`config.mk`:
```
export PLATFORM = asap7
export DESIGN_NAME = pipelined_cla_addsub
export DESIGN_NICKNAME = d
export VERILOG_FILES = /design/src/rtl/cla_pkg.sv /design/src/rtl/cla_segment.sv /design/src/rtl/pipelined_cla_addsub.sv
export SDC_FILE = /design/constraint.sdc
export NUM_CORES = 1
export LEC_CHECK = 0
export BUFFER_PORTS_ARGS = -buffer_cell BUFx3_ASAP7_75t_R
export CAP_MARGIN = 20
export CORE_ASPECT_RATIO = 1.25
export CORE_UTILIZATION = 45
export CORNER = TC
export DETAILED_ROUTE_END_ITERATION = 16
export GPL_TIMING_DRIVEN = 0
export HOLD_SLACK_MARGIN = 8.0
export PLACE_DENSITY_LB_ADDON = 0.1
export SLEW_MARGIN = 5
export SYNTH_ARGS = -nofsm -noshare
export SYNTH_HDL_FRONTEND = slang
export SYNTH_SLANG_ARGS = --single-unit
```
`constraint.sdc`:
```
# times in ps, capacitances in fF
create_clock -name clock -period 710 [get_ports clock]
set_clock_uncertainty 10 [all_clocks]
set_input_delay 142 -clock clock [delete_from_list [all_inputs] [get_ports clock]]
set_output_delay 142 -clock clock [all_outputs]
set_load 1 [all_outputs]
```
`src/rtl/cla_pkg.sv`:
```
// Shared types and helpers for the pipelined carry-lookahead add/sub unit.
package cla_pkg;

  localparam int unsigned DefWidth  = 32;
  localparam int unsigned DefStages = 4;
  // Widest operand the saturation helper can describe.
  localparam int unsigned MaxWidth  = 128;

  typedef struct packed {
    logic carry_out;
    logic overflow;
    logic lt;
    logic ltu;
    logic neq;
  } cla_flags_t;

  // Signed max (neg=0) or signed min (neg=1) for a given width, LSB-aligned.
  function automatic logic [MaxWidth-1:0] sat_limit(input int unsigned width, input logic neg);
    logic [MaxWidth-1:0] lim;
    lim = '0;
    for (int unsigned i = 0; i < MaxWidth; i++) begin
      if (i + 1 < width) begin
        lim[i] = ~neg;
      end else if (i + 1 == width) begin
        lim[i] = neg;
      end
    end
    return lim;
  endfunction

endpackage

```
`src/rtl/cla_segment.sv`:
```
// Combinational SEG-bit carry-lookahead slice; every carry is a flat
// generate/propagate sum of products rather than a ripple chain.
module cla_segment #(
  parameter int unsigned SEG = 8
) (
  input  logic [SEG-1:0] a,
  input  logic [SEG-1:0] b,
  input  logic           cin,
  output logic [SEG-1:0] sum,
  output logic           cout,
  output logic           cmsb
);

  logic [SEG-1:0] g;
  logic [SEG-1:0] p;
  logic [SEG:0]   c;
  logic           acc;
  logic           pp;

  // Lookahead carries: c[i+1] = g[i] | p[i]g[i-1] | ... | p[i..0]cin.
  always_comb begin
    g   = a & b;
    p   = a ^ b;
    c   = '0;
    acc = 1'b0;
    pp  = 1'b0;
    c[0] = cin;
    for (int i = 0; i < int'(SEG); i++) begin
      acc = g[i];
      pp  = p[i];
      for (int j = i - 1; j >= 0; j--) begin
        acc = acc | (pp & g[j]);
        pp  = pp & p[j];
      end
      c[i+1] = acc | (pp & cin);
    end
    sum  = p ^ c[SEG-1:0];
    cout = c[SEG];
    cmsb = c[SEG-1];
  end

endmodule

```
`src/rtl/pipelined_cla_addsub.sv`:
```
// Pipelined carry-lookahead add/subtract with flags and a valid/ready handshake.
// One SEG-bit segment resolves per stage; the last stage register is the output.
// Optional saturation is enabled by defining CLA_ADDSUB_SAT_EN.
module pipelined_cla_addsub
  import cla_pkg::*;
#(
  parameter int unsigned WIDTH  = DefWidth,
  parameter int unsigned STAGES = DefStages
) (
  input  logic             clock,
  input  logic             reset_n,
  input  logic             in_valid,
  output logic             in_ready,
  input  logic [WIDTH-1:0] input_a,
  input  logic [WIDTH-1:0] input_b,
  input  logic             subtract_ctrl,
`ifdef CLA_ADDSUB_SAT_EN
  input  logic             sat_ctrl,
`endif
  output logic             out_valid,
  input  logic             out_ready,
  output logic [WIDTH-1:0] sum,
  output logic             carry_out,
  output logic             overflow,
  output logic             lt,
  output logic             ltu,
  output logic             neq
);

  localparam int unsigned SEG  = WIDTH / STAGES;
  localparam int unsigned Last = STAGES - 1;

  logic adv;
  logic sat_in;

  // Per-stage registers; a/b/sub/sat are skew, res is de-skew.
  logic [STAGES-1:0] valid_q, valid_d, carry_q, carry_d, neq_q, neq_d;
  logic [STAGES-1:0] sub_q, sub_d, sat_q, sat_d;
  logic [WIDTH-1:0]  a_q [STAGES];
  logic [WIDTH-1:0]  a_d [STAGES];
  logic [WIDTH-1:0]  b_q [STAGES];
  logic [WIDTH-1:0]  b_d [STAGES];
  logic [WIDTH-1:0]  res_q [STAGES];
  logic [WIDTH-1:0]  res_d [STAGES];
  cla_flags_t        flags_q, flags_d;

  // Stage inputs: the ports for stage 0, the previous stage register otherwise.
  logic [STAGES-1:0] st_valid, st_sub, st_sat, st_cin, st_neq;
  logic [WIDTH-1:0]  st_a   [STAGES];
  logic [WIDTH-1:0]  st_b   [STAGES];
  logic [WIDTH-1:0]  st_res [STAGES];
  logic [SEG-1:0]    seg_sum [STAGES];
  logic [STAGES-1:0] seg_cout, seg_cmsb;
  logic              ovf;
  logic              msb;

`ifdef CLA_ADDSUB_SAT_EN
  assign sat_in = sat_ctrl;
`else
  assign sat_in = 1'b0;
`endif

  // A full output that is not being drained freezes the whole pipe, bubbles included.
  assign adv      = ~valid_q[Last] | out_ready;
  assign in_ready = adv;

  for (genvar k = 0; k < STAGES; k++) begin : g_stage
    if (k == 0) begin : g_first
      assign st_valid[k] = in_valid;
      assign st_a[k]     = input_a;
      assign st_b[k]     = input_b;
      assign st_sub[k]   = subtract_ctrl;
      assign st_sat[k]   = sat_in;
      assign st_cin[k]   = subtract_ctrl;
      assign st_neq[k]   = 1'b0;
      assign st_res[k]   = '0;
    end else begin : g_rest
      assign st_valid[k] = valid_q[k-1];
      assign st_a[k]     = a_q[k-1];
      assign st_b[k]     = b_q[k-1];
      assign st_sub[k]   = sub_q[k-1];
      assign st_sat[k]   = sat_q[k-1];
      assign st_cin[k]   = carry_q[k-1];
      assign st_neq[k]   = neq_q[k-1];
      assign st_res[k]   = res_q[k-1];
    end

    cla_segment #(
      .SEG (SEG)
    ) u_seg (
      .a    (st_a[k][k*SEG +: SEG]),
      .b    (st_b[k][k*SEG +: SEG] ^ {SEG{st_sub[k]}}),
      .cin  (st_cin[k]),
      .sum  (seg_sum[k]),
      .cout (seg_cout[k]),
      .cmsb (seg_cmsb[k])
    );
  end

  // Next state: insert each segment result and derive the flags in the last stage.
  always_comb begin
    for (int k = 0; k < int'(STAGES); k++) begin
      valid_d[k] = st_valid[k];
      a_d[k]     = st_a[k];
      b_d[k]     = st_b[k];
      sub_d[k]   = st_sub[k];
      sat_d[k]   = st_sat[k];
      carry_d[k] = seg_cout[k];
      neq_d[k]   = st_neq[k] | (st_a[k][k*SEG +: SEG] != st_b[k][k*SEG +: SEG]);
      res_d[k]   = st_res[k];
      res_d[k][k*SEG +: SEG] = seg_sum[k];
    end
    ovf = seg_cmsb[Last] ^ seg_cout[Last];
    msb = seg_sum[Last][SEG-1];
    flags_d.carry_out = seg_cout[Last];
    flags_d.overflow  = ovf;
    flags_d.lt        = st_sub[Last] & (ovf ^ msb);
    flags_d.ltu       = st_sub[Last] & ~seg_cout[Last];
    flags_d.neq       = neq_d[Last];
    // On overflow the wrapped sign is inverted: wrapped MSB=1 means a true positive.
    if (st_sat[Last] && ovf) begin
      res_d[Last] = WIDTH'(sat_limit(WIDTH, ~msb));
    end
  end

  // Stage registers advance together under the global enable.
  always_ff @(posedge clock or negedge reset_n) begin
    if (!reset_n) begin
      valid_q <= '0;
      carry_q <= '0;
      neq_q   <= '0;
      sub_q   <= '0;
      sat_q   <= '0;
      flags_q <= '0;
      for (int k = 0; k < int'(STAGES); k++) begin
        a_q[k]   <= '0;
        b_q[k]   <= '0;
        res_q[k] <= '0;
      end
    end else if (adv) begin
      valid_q <= valid_d;
      carry_q <= carry_d;
      neq_q   <= neq_d;
      sub_q   <= sub_d;
      sat_q   <= sat_d;
      flags_q <= flags_d;
      for (int k = 0; k < int'(STAGES); k++) begin
        a_q[k]   <= a_d[k];
        b_q[k]   <= b_d[k];
        res_q[k] <= res_d[k];
      end
    end
  end

  assign out_valid = valid_q[Last];
  assign sum       = res_q[Last];
  assign carry_out = flags_q.carry_out;
  assign overflow  = flags_q.overflow;
  assign lt        = flags_q.lt;
  assign ltu       = flags_q.ltu;
  assign neq       = flags_q.neq;

endmodule
```
==> results.ini, run 1 <==
[place]
hpwl_mm = 2.37
gp_congestion = 0.548
placed_area_um2 = 177
port-buffer-count = 106
dp_cells = 1436

[yosys]
syn_area_um2 = 154
seq_area_frac_synth_pct = 47.8
async_reset_ff_share_pct = 100
yosysWarnings = 1
synth.largest_area_cell = DFFASRHQNx1
synth_cell_types = 38
synth.avg_cell_area_um2 = 0.157
syn_inst = 983
synth_most_common_cell = DFFASRHQNx1
synth_area_leaders = DFFASRHQNx1 (48%), XNOR2x2 (7.1%), AOI21x1 (6.4%)
synth_top_cell_area_share_pct = 47.8
synth_common_cells = DFFASRHQNx1 (194), AND2x2 (91), AOI21x1 (84)
ys_seq_elements = 194
synth-main-ff-cell = DFFASRHQNx1

[power_and_ir_drop]
ir_worst_vdd_mv = 4.27
power_per_cell_area_mw_per_mm2 = 10300
p_leak_nw = 118

[cells_and_area]
multi_input_area_um2 = 72.8
seq_area_um2 = 73.5
syn_to_final_growth_pct = 18.8
n_antenna_cell = 0
fill_cells = 1831
finalNetCount = 1384
finalInstanceArea_um2 = 183
layoutNonFillerInstCount = 1468
drive_above_1_share_pct = 37.4

[die]
fp.dieW_um = 18.5
die_area_um2 = 421
start_util_pct = 45.6
ios = 108
core-area_um2 = 338
die_h_um = 22.7
std_cell_rows = 76

[global_routing]
grt_remaining_overflow = 0
grt_pass1_wl_mm = 4.88
grt_max_degree = 81
grt_pass1_vias = 8884
track_usage_pct = 9.32

[cts]
clkLatencyLatePin_ps = 90
h-tree-depth = 4
cts_root_buf = BUFx4
holdBufCountCts = 0
cts_resized = 0
cts.sinks = 194
cts_setup_buffers = 0
clockBufferDepth = 2
cts-buffers-inserted = 17
clk_pin_slew_ps = 18
cts_tree = done

[detailed_routing]
wl_per_cell_um = 2.13
postRouteWirelength_mm = 3.12
final_antenna_net_count = 0
via_per_inst = 6.59
drc = 0
vias = 9675
dr.pass1.iters = 2
drt_first_iter_violations = 131

[sta]
grt_setup_unrepaired = no
setup_tns_ps = 0
tightest_slew_ps = 179
slew_violations = 0
min_period_ps = 532
finalCritPeriodShare_pct = 75.0
setup_violations = 0
slew_headroom_pct = 44.0
final_hold_viol_count = 0
max_freq_mhz = 1880

[critical_path]
worstSetupEndpointType = output pin
worstPathMaxFanout = 10
crit_required_ps = 558
cp_data_arrival_time_ps = 380
crit_type = reg -> out
start_kind = register

[min_path]
min_path_type = in -> async

[job]
drv_cap = 0

[status]
status = finished, final reports clean

layer usage:
layer	wire length [um]	global-route usage, %	vias to the layer above
M5	72	2.47	0
M7	0	0	-
M2	1230	21.7	5543
M4	247	2.55	65
M6	0	0	0
M3	1570	19.0	432
M1	-	-	3635
cells in the final DEF, fill, tap and decap left out, types with 4 or more instances in the layout:
cell type / n
AOI21x1: 84
AOI221x1: 4
AO21x1: 82
CKINVDCx5p33: 4
AND2x2: 91
AND3x1: 4
OAI21x1: 4
OAI22x1: 4
TIEHIx1: 194
OA211x2: 17
XNOR2x2: 68
INVx1: 78
OR3x1: 13
OR2x2: 9
XOR2x2: 30
FAx1: 12
NAND2x1: 64
DFFASRHQNx1: 194
BUFx2: 52
BUFx3: 105
NOR2x1: 57
OR4x1: 5
MAJx2: 11
BUFx10: 17
OA21x2: 64
cells by family (layout without fill, tap and decap cells):
logic type,after synthesis,after routing,synth area share [%]
DFF,194,194,47.8
xor gates and xnor gates,101,101,10.5
and+or+nand+nor,251,251,14.5
other,1,194,0.0284
AOI/OAI and AO/OA,279,279,19.7
adders and majority gates,23,23,2.53
buffers and inverters,134,274,4.94
where the power goes:
part,internal [mW],total [mW],switching (mW)
clock,0.116,0.248,0.132
combinational,0.547,0.987,0.440
sequential,0.522,0.642,0.121
critical path: stages, from the launching register on:
cell and delay, ps:
DFFASRHQNx1 68, NOR2x1 45, INVx1 42, BUFx2 48, BUFx2 49, BUFx3 30
per-stage QoR:
stage	setup slack, ps	hold slack [ps]	utilization [%]	power (mW)
global route	155	35.3	54.1	1.95
CTS	172	40.0	54.1	1.89
floorplan	264	43.2	-	1.47
detailed placement	187	44.7	52.4	1.64
finish	178	40.8	54.1	1.88
global placement	186	44.7	52.1	1.64
sequential cells by signal, indices dropped and copies added, names as in the netlist:
register	flops
a_d	48
b_d	48
carry_out	1
carry_q	3
lt	1
ltu	1
neq	1
neq_q	3
overflow	1
res_d	24
res_q	24
sub_q	3
sum	32
valid_q	4
worst paths after layout:
kind	start	to	slack, ps	cells after the start
min reg2reg	res_d[33]	res_q[33]	42	1
min	reset_n	carry_out	41	1
max reg2reg	b_d[49]	res_q[54]	287	10
max in group asynchronous	reset_n	a_d[77]	529	2
min in group clock	res_d[33]	res_q[33]	42	1
max	valid_q[3]	in_ready	178	5
layout make-up:
class	count	share of cell area, %
inverters	80	1.93
tie cells	194	4.64
well taps	152	2.42
clock buffers	18	1.95
plain buffers	54	2.23
flip-flops and latches	194	40.2
repair buffers	108	5.58
clock inverters	14	1.24
multi-input cells	654	39.8
Note: power is estimated with default switching activity, not from simulation.
==> run 2, diff against run 1 <==
Settings changed: ABC_AREA from default to 1.
Clock period 710 ps to 500 ps, I/O delays scaled along.
==> run 2 against run 1 <==
Net effect: via count rose by 3.9%; highest routed layer unchanged; die area rose by 1.5%; critical path depth did not move; non-clock buffer count did not move; area after synthesis rose by 1.6%; worst setup slack got worse by 150 ps; routed wire length rose by 1.4%; critical endpoint unchanged; combinational power rose by 52%.
==> results.ini, run 2 <==
[yosys]
synth_most_common_cell = DFFASRHQNx1  ; unchanged
seq_area_frac_synth_pct = 47.0  ; was 47.8%
synth_common_cells = DFFASRHQNx1 (194), AO21x1 (188), NOR2x1 (154)  ; was DFFASRHQNx1 (194), AND2x2 (91), AOI21x1 (84)
synth.avg_cell_area_um2 = 0.148  ; was 0.157 um^2
syn_area_um2 = 157  ; was 154 um^2
synth_cell_types = 34  ; was 38
synth_area_leaders = DFFASRHQNx1 (47%), AO21x1 (11%), NOR2x1 (8.6%)  ; was DFFASRHQNx1 (48%), XNOR2x2 (7.1%), AOI21x1 (6.4%)
async_reset_ff_share_pct = 100  ; unchanged
synth.largest_area_cell = DFFASRHQNx1  ; unchanged
syn_inst = 1055  ; was 983
synth_top_cell_area_share_pct = 47.0  ; was 47.8%
synth-main-ff-cell = DFFASRHQNx1  ; unchanged
ys_seq_elements = 194  ; unchanged
yosysWarnings = 1  ; unchanged

[critical_path]
worstPathMaxFanout = 10  ; unchanged
start_kind = register  ; unchanged
critPathLaunch = valid_q[3]  ; unchanged
cpMostUsedCell = BUFx2  ; unchanged
cp_num_cells = 5  ; unchanged
crit_path_max_incr_delay_ps = 77  ; was 68 ps
reg2reg_from = sub_q[0]  ; was b_d[49]
worst-path-buf-inv = 4  ; unchanged
slowest_stage = DFFASRHQNx1  ; unchanged
worstReg2RegEnd = res_d[44]  ; was res_q[54]
worstSetupEndpointType = output pin  ; unchanged
crit_required_ps = 390  ; was 558 ps
path_cells = NOR2x2 -> INVx1 -> BUFx2 -> BUFx2 -> BUFx3  ; was NOR2x1 -> INVx1 -> BUFx2 -> BUFx2 -> BUFx3
crit_type = reg -> out  ; unchanged
cp_data_arrival_time_ps = 365  ; was 380 ps
crit_end = in_ready  ; unchanged
rr_worst_depth = 10  ; unchanged
reg2reg_slack_ps = 78  ; was 287 ps
cp_top_family = buffers and inverters  ; unchanged

[die]
core-area_um2 = 341  ; was 338 um^2
die_area_um2 = 427  ; was 421 um^2
std_cell_rows = 76  ; unchanged
die_h_um = 22.9  ; was 22.7 um
fp.dieW_um = 18.7  ; was 18.5 um
start_util_pct = 45.9  ; was 45.6%
ios = 108  ; unchanged

[job]
drv_cap = 0  ; unchanged

[sta]
setup_tns_ps = 0  ; unchanged
setup_violations = 0  ; unchanged
slew_headroom_pct = 52.8  ; was 44.0%
max_freq_mhz = 2110
final_hold_viol_count = 0  ; unchanged
finalCritPeriodShare_pct = 95.0
tightest_slew_ps = 151  ; was 179 ps
min_period_ps = 475
grt_setup_unrepaired = no  ; unchanged
whs_ps = 18.7  ; was 40.8 ps
slew_violations = 0  ; unchanged

[cts]
clockBufferDepth = 2  ; unchanged
clkLatencyLatePin_ps = 89  ; was 90 ps
cts_root_buf = BUFx4  ; unchanged
cts-buffers-inserted = 17  ; unchanged
cts.sinks = 194  ; unchanged
cts_tree = done  ; unchanged
clk_pin_slew_ps = 19  ; was 18 ps
h-tree-depth = 4  ; unchanged

[detailed_routing]
final_antenna_net_count = 0  ; unchanged
drt_first_iter_violations = 189  ; was 131
dr_wl_m3_mm = 1.60  ; was 1.57 mm
wl_m4_um = 230  ; was 247 um
drc = 0  ; unchanged
vias = 10055  ; was 9675
wl_per_cell_um = 2.06  ; was 2.13 um
highest_layer = M5  ; unchanged
dr.pass1.iters = 3  ; was 2
postRouteWirelength_mm = 3.17  ; was 3.12 mm
wl_m2_mm = 1.28  ; was 1.23 mm
via_per_inst = 6.53  ; was 6.59

[place]
hpwl_mm = 2.41  ; was 2.37 mm
gp_congestion = 0.548  ; about the same
port-buffer-count = 106  ; unchanged
dp_cells = 1508  ; was 1436

[cells_and_area]
syn_to_final_growth_pct = 18.0  ; was 18.8%
final_util_pct = 54.1  ; about the same
drive_above_1_share_pct = 24.2  ; was 37.4%
n_antenna_cell = 0  ; unchanged
layoutNonFillerInstCount = 1540  ; was 1468
finalNetCount = 1457  ; was 1384
final_cell_mix = DFFASRHQNx1 (194), TIEHIx1 (194), AO21x1 (188), NOR2x1 (153), INVx1 (119)  ; was DFFASRHQNx1 (194), TIEHIx1 (194), BUFx3 (105), AND2x2 (91), AOI21x1 (84)

[status]
status = finished, final reports clean  ; unchanged

[power_and_ir_drop]
power_per_cell_area_mw_per_mm2 = 14900  ; was 10300 mW/mm^2
ir_worst_vdd_mv = 7.92  ; was 4.27 mV
p_leak_nw = 114  ; was 118 nW
power_mw = 2.74  ; was 1.88 mW

[global_routing]
track_usage_pct = 9.26  ; was 9.32%
grt_remaining_overflow = 0  ; unchanged
grt_max_degree = 74  ; was 81
grt_pass1_vias = 9382  ; was 8884
grt_pass1_wl_mm = 4.97  ; was 4.88 mm

[min_path]
min_path_type = in -> reg  ; was in -> async

==> run 2: layout make-up <==
type                            instances  area [um^2]
Sequential cell                       194         73.5
Tap cell                              152         4.43
Timing Repair Buffer                  109         10.3
Multi-Input combinational cell        686         73.3
Buffer                                 53         4.34
Fill cell                            1898          157
Clock buffer                           24         4.42
Clock inverter                          7        0.583
Tie cell                              194         8.49
Inverter                              121         5.32
==> run 2: cells by family after synthesis <==
logic type,after synthesis,synth area share (%)
and+or+nand+nor,278,16.5
other,1,0.0279
buffers and inverters,174,6.18
adders and majority gates,12,1.56
AOI/OAI and AO/OA,305,19.4
xor gates and xnor gates,91,9.37
DFF,194,47.0
==> run 2: worst min-delay path by stage <==
stage	start	to	cells after the start
2_1_floorplan	neq_q[0]	neq_q[0]	1
3_3_place_gp	res_d[33]	res_d[33]	1
3_5_place_dp	res_d[36]	res_d[36]	1
4_1_cts	input_a[10]	a_d[74]	2
5_1_grt	input_b[14]	b_d[78]	2
6_report	input_a[30]	a_d[94]	2
==> run 2: timing repair <==
item | in CTS | in global routing
gates resized for setup | 0 | 1
setup buffers | 0 | 0
setup endpoints to repair | 0 | 1
endpoints found under the hold margin | 7 | 0
hold buffers | 1 | 0
==> run 2: where the power goes <==
| group | switching [mW] | internal, mW |
|---|---|---|
| clock network | 0.165 | 0.185 |
| logic | 0.768 | 0.728 |
| registers | 0.162 | 0.735 |
| total | 1.10 | 1.65 |
==> run 2: metal layers <==
layer	GRT usage [%]	vias to the layer above
M7	0	-
M6	0	0
M5	1.95	0
M4	2.56	56
M3	18.8	421
M2	22.1	5801
M1	-	3777
==> run 2: through the flow <==
step	cell area, um^2	setup slack (ps)
4_1_cts	185	7.23
5_1_grt	185	8.96
2_1_floorplan	165	110
6_report	185	25.0
3_3_place_gp	179	66.1
3_5_place_dp	180	63.6
==> run 3, diff against run 2 <==
Settings changed: RECOVER_POWER from default to 25, TNS_END_PERCENT from default to 20.
==> run 3 against run 2 <==
Net effect: the flow now finishes with violations (slew limit); core utilization fell by 0.13 points; power barely moved; register-to-register slack barely moved; sequential power barely moved; worst hold slack got worse by 0.055 ps; critical path depth did not move; largest power group unchanged.
==> results.ini, run 3 (synthesis results as in run 2) <==
[job]
drv_cap = 0  ; unchanged

[detailed_routing]
wl_per_cell_um = 2.06  ; about the same
vias = 10036  ; was 10055
drc = 0  ; unchanged
via_per_inst = 6.52  ; was 6.53
dr.pass1.iters = 3  ; unchanged
drt_first_iter_violations = 199  ; was 189
postRouteWirelength_mm = 3.17  ; about the same
final_antenna_net_count = 0  ; unchanged

[sta]
setup_violations = 0  ; unchanged
slew_violations = 74  ; was 0
finalCritPeriodShare_pct = 95.1  ; was 95.0%
setup_tns_ps = 0  ; unchanged
tightest_slew_ps = 374  ; was 151 ps
grt_setup_unrepaired = no  ; unchanged
final_hold_viol_count = 0  ; unchanged
max_freq_mhz = 2100  ; was 2110 MHz
slew_headroom_pct = -16.8  ; was 52.8%
min_period_ps = 476  ; was 475 ps

[cts]
clk_pin_slew_ps = 19  ; about the same
clkLatencyLatePin_ps = 89  ; about the same
cts_root_buf = BUFx4  ; unchanged
clockBufferDepth = 2  ; unchanged
h-tree-depth = 4  ; unchanged
cts.sinks = 194  ; unchanged
cts_setup_buffers = 0  ; unchanged
cts-buffers-inserted = 17  ; unchanged
cts_tree = done  ; unchanged

[critical_path]
worstSetupEndpointType = output pin  ; unchanged
worstPathMaxFanout = 10  ; unchanged
cp_data_arrival_time_ps = 366  ; was 365 ps
crit_required_ps = 390  ; about the same
crit_type = reg -> out  ; unchanged
start_kind = register  ; unchanged

[place]
hpwl_mm = 2.41  ; unchanged
gp_congestion = 0.548  ; unchanged
port-buffer-count = 106  ; unchanged

[cells_and_area]
n_antenna_cell = 0  ; unchanged
finalNetCount = 1457  ; unchanged
syn_to_final_growth_pct = 17.7  ; was 18.0%
final_cell_mix = DFFASRHQNx1 (194), TIEHIx1 (194), AO21x1 (188), NOR2x1 (153), INVx1 (119)  ; unchanged
drive_above_1_share_pct = 24.2  ; unchanged

[die]
std_cell_rows = 76  ; unchanged
die_area_um2 = 427  ; unchanged
start_util_pct = 45.9  ; unchanged
fp.dieW_um = 18.7  ; unchanged
die_h_um = 22.9  ; unchanged
core-area_um2 = 341  ; unchanged
ios = 108  ; unchanged

[power_and_ir_drop]
ir_worst_vdd_mv = 7.93  ; was 7.92 mV
p_leak_nw = 114  ; about the same
power_per_cell_area_mw_per_mm2 = 14900  ; about the same
power_mw = 2.74  ; about the same

[status]
violations = slew limit
status = complete, but fails checks  ; was finished, final reports clean

[global_routing]
grt_remaining_overflow = 0  ; unchanged
grt_max_degree = 74  ; unchanged
grt_pass1_vias = 9382  ; unchanged
grt_pass1_wl_mm = 4.97  ; unchanged
track_usage_pct = 9.26  ; unchanged

[min_path]
min_path_type = in -> reg  ; unchanged

## run 3: where the power goes
part           internal (mW)  switching, mW
registers              0.736          0.162
clock network          0.185          0.165
logic                  0.727          0.768
## run 3: cell type report
class,instances,area [um^2]
Buffer,53,4.34
Clock buffer,24,4.42
Clock inverter,7,0.583
Fill cell,1896,157
Inverter,121,5.32
Multi-Input combinational cell,686,73.3
Sequential cell,194,73.5
Tap cell,152,4.43
Tie cell,194,8.49
Timing Repair Buffer,109,9.84
## run 3: path summary, 6_finish.rpt
kind                        startpoint  cells after the start          to  slack [ps]
setup / recovery            valid_q[3]                      5    in_ready          24
hold / removal             input_b[27]                      2     b_d[91]          19
setup reg to reg              sub_q[0]                     10   res_d[44]          78
hold reg to reg              res_d[36]                      1   res_d[36]          47
max in group asynchronous      reset_n                      4   res_q[52]          82
min in group asynchronous      reset_n                      2  carry_q[0]          61
## run 3: metrics by stage
step	hold WS (ps)	cells	setup slack [ps]	util [%]	instance area, um^2
after CTS	16.1	1540	7.23	54.1	185
after global placement	46.0	1506	66.1	52.4	179
after global routing	11.1	1540	8.96	54.0	184
final	18.7	1540	24.3	54.0	184
after detailed placement	46.8	1508	63.6	52.6	180
after floorplan	44.4	1248	110	-	165
## run 3: per-layer routing
| layer | vias to the layer above | routed length, um | GRT usage (%) |
|---|---|---|---|
| M7 | - | 0 | 0 |
| M6 | 0 | 0 | 0 |
| M5 | 0 | 56 | 1.95 |
| M4 | 58 | 222 | 2.56 |
| M3 | 410 | 1610 | 18.8 |
| M2 | 5790 | 1290 | 22.1 |
| M1 | 3778 | - | - |
## run 3: repair_timing
action / in CTS / in global routing
endpoints found under the setup margin: 0 / 1
endpoints found under the hold margin: 7 / 0
gates resized for setup: 0 / 1
hold buffers: 1 / 0
## run 3: critical path, stage by stage (launching register included)
cell,delay [ps]
DFFASRHQNx1,77
NOR2x2,36
INVx1,31
BUFx2,45
BUFx2,51
BUFx3,29
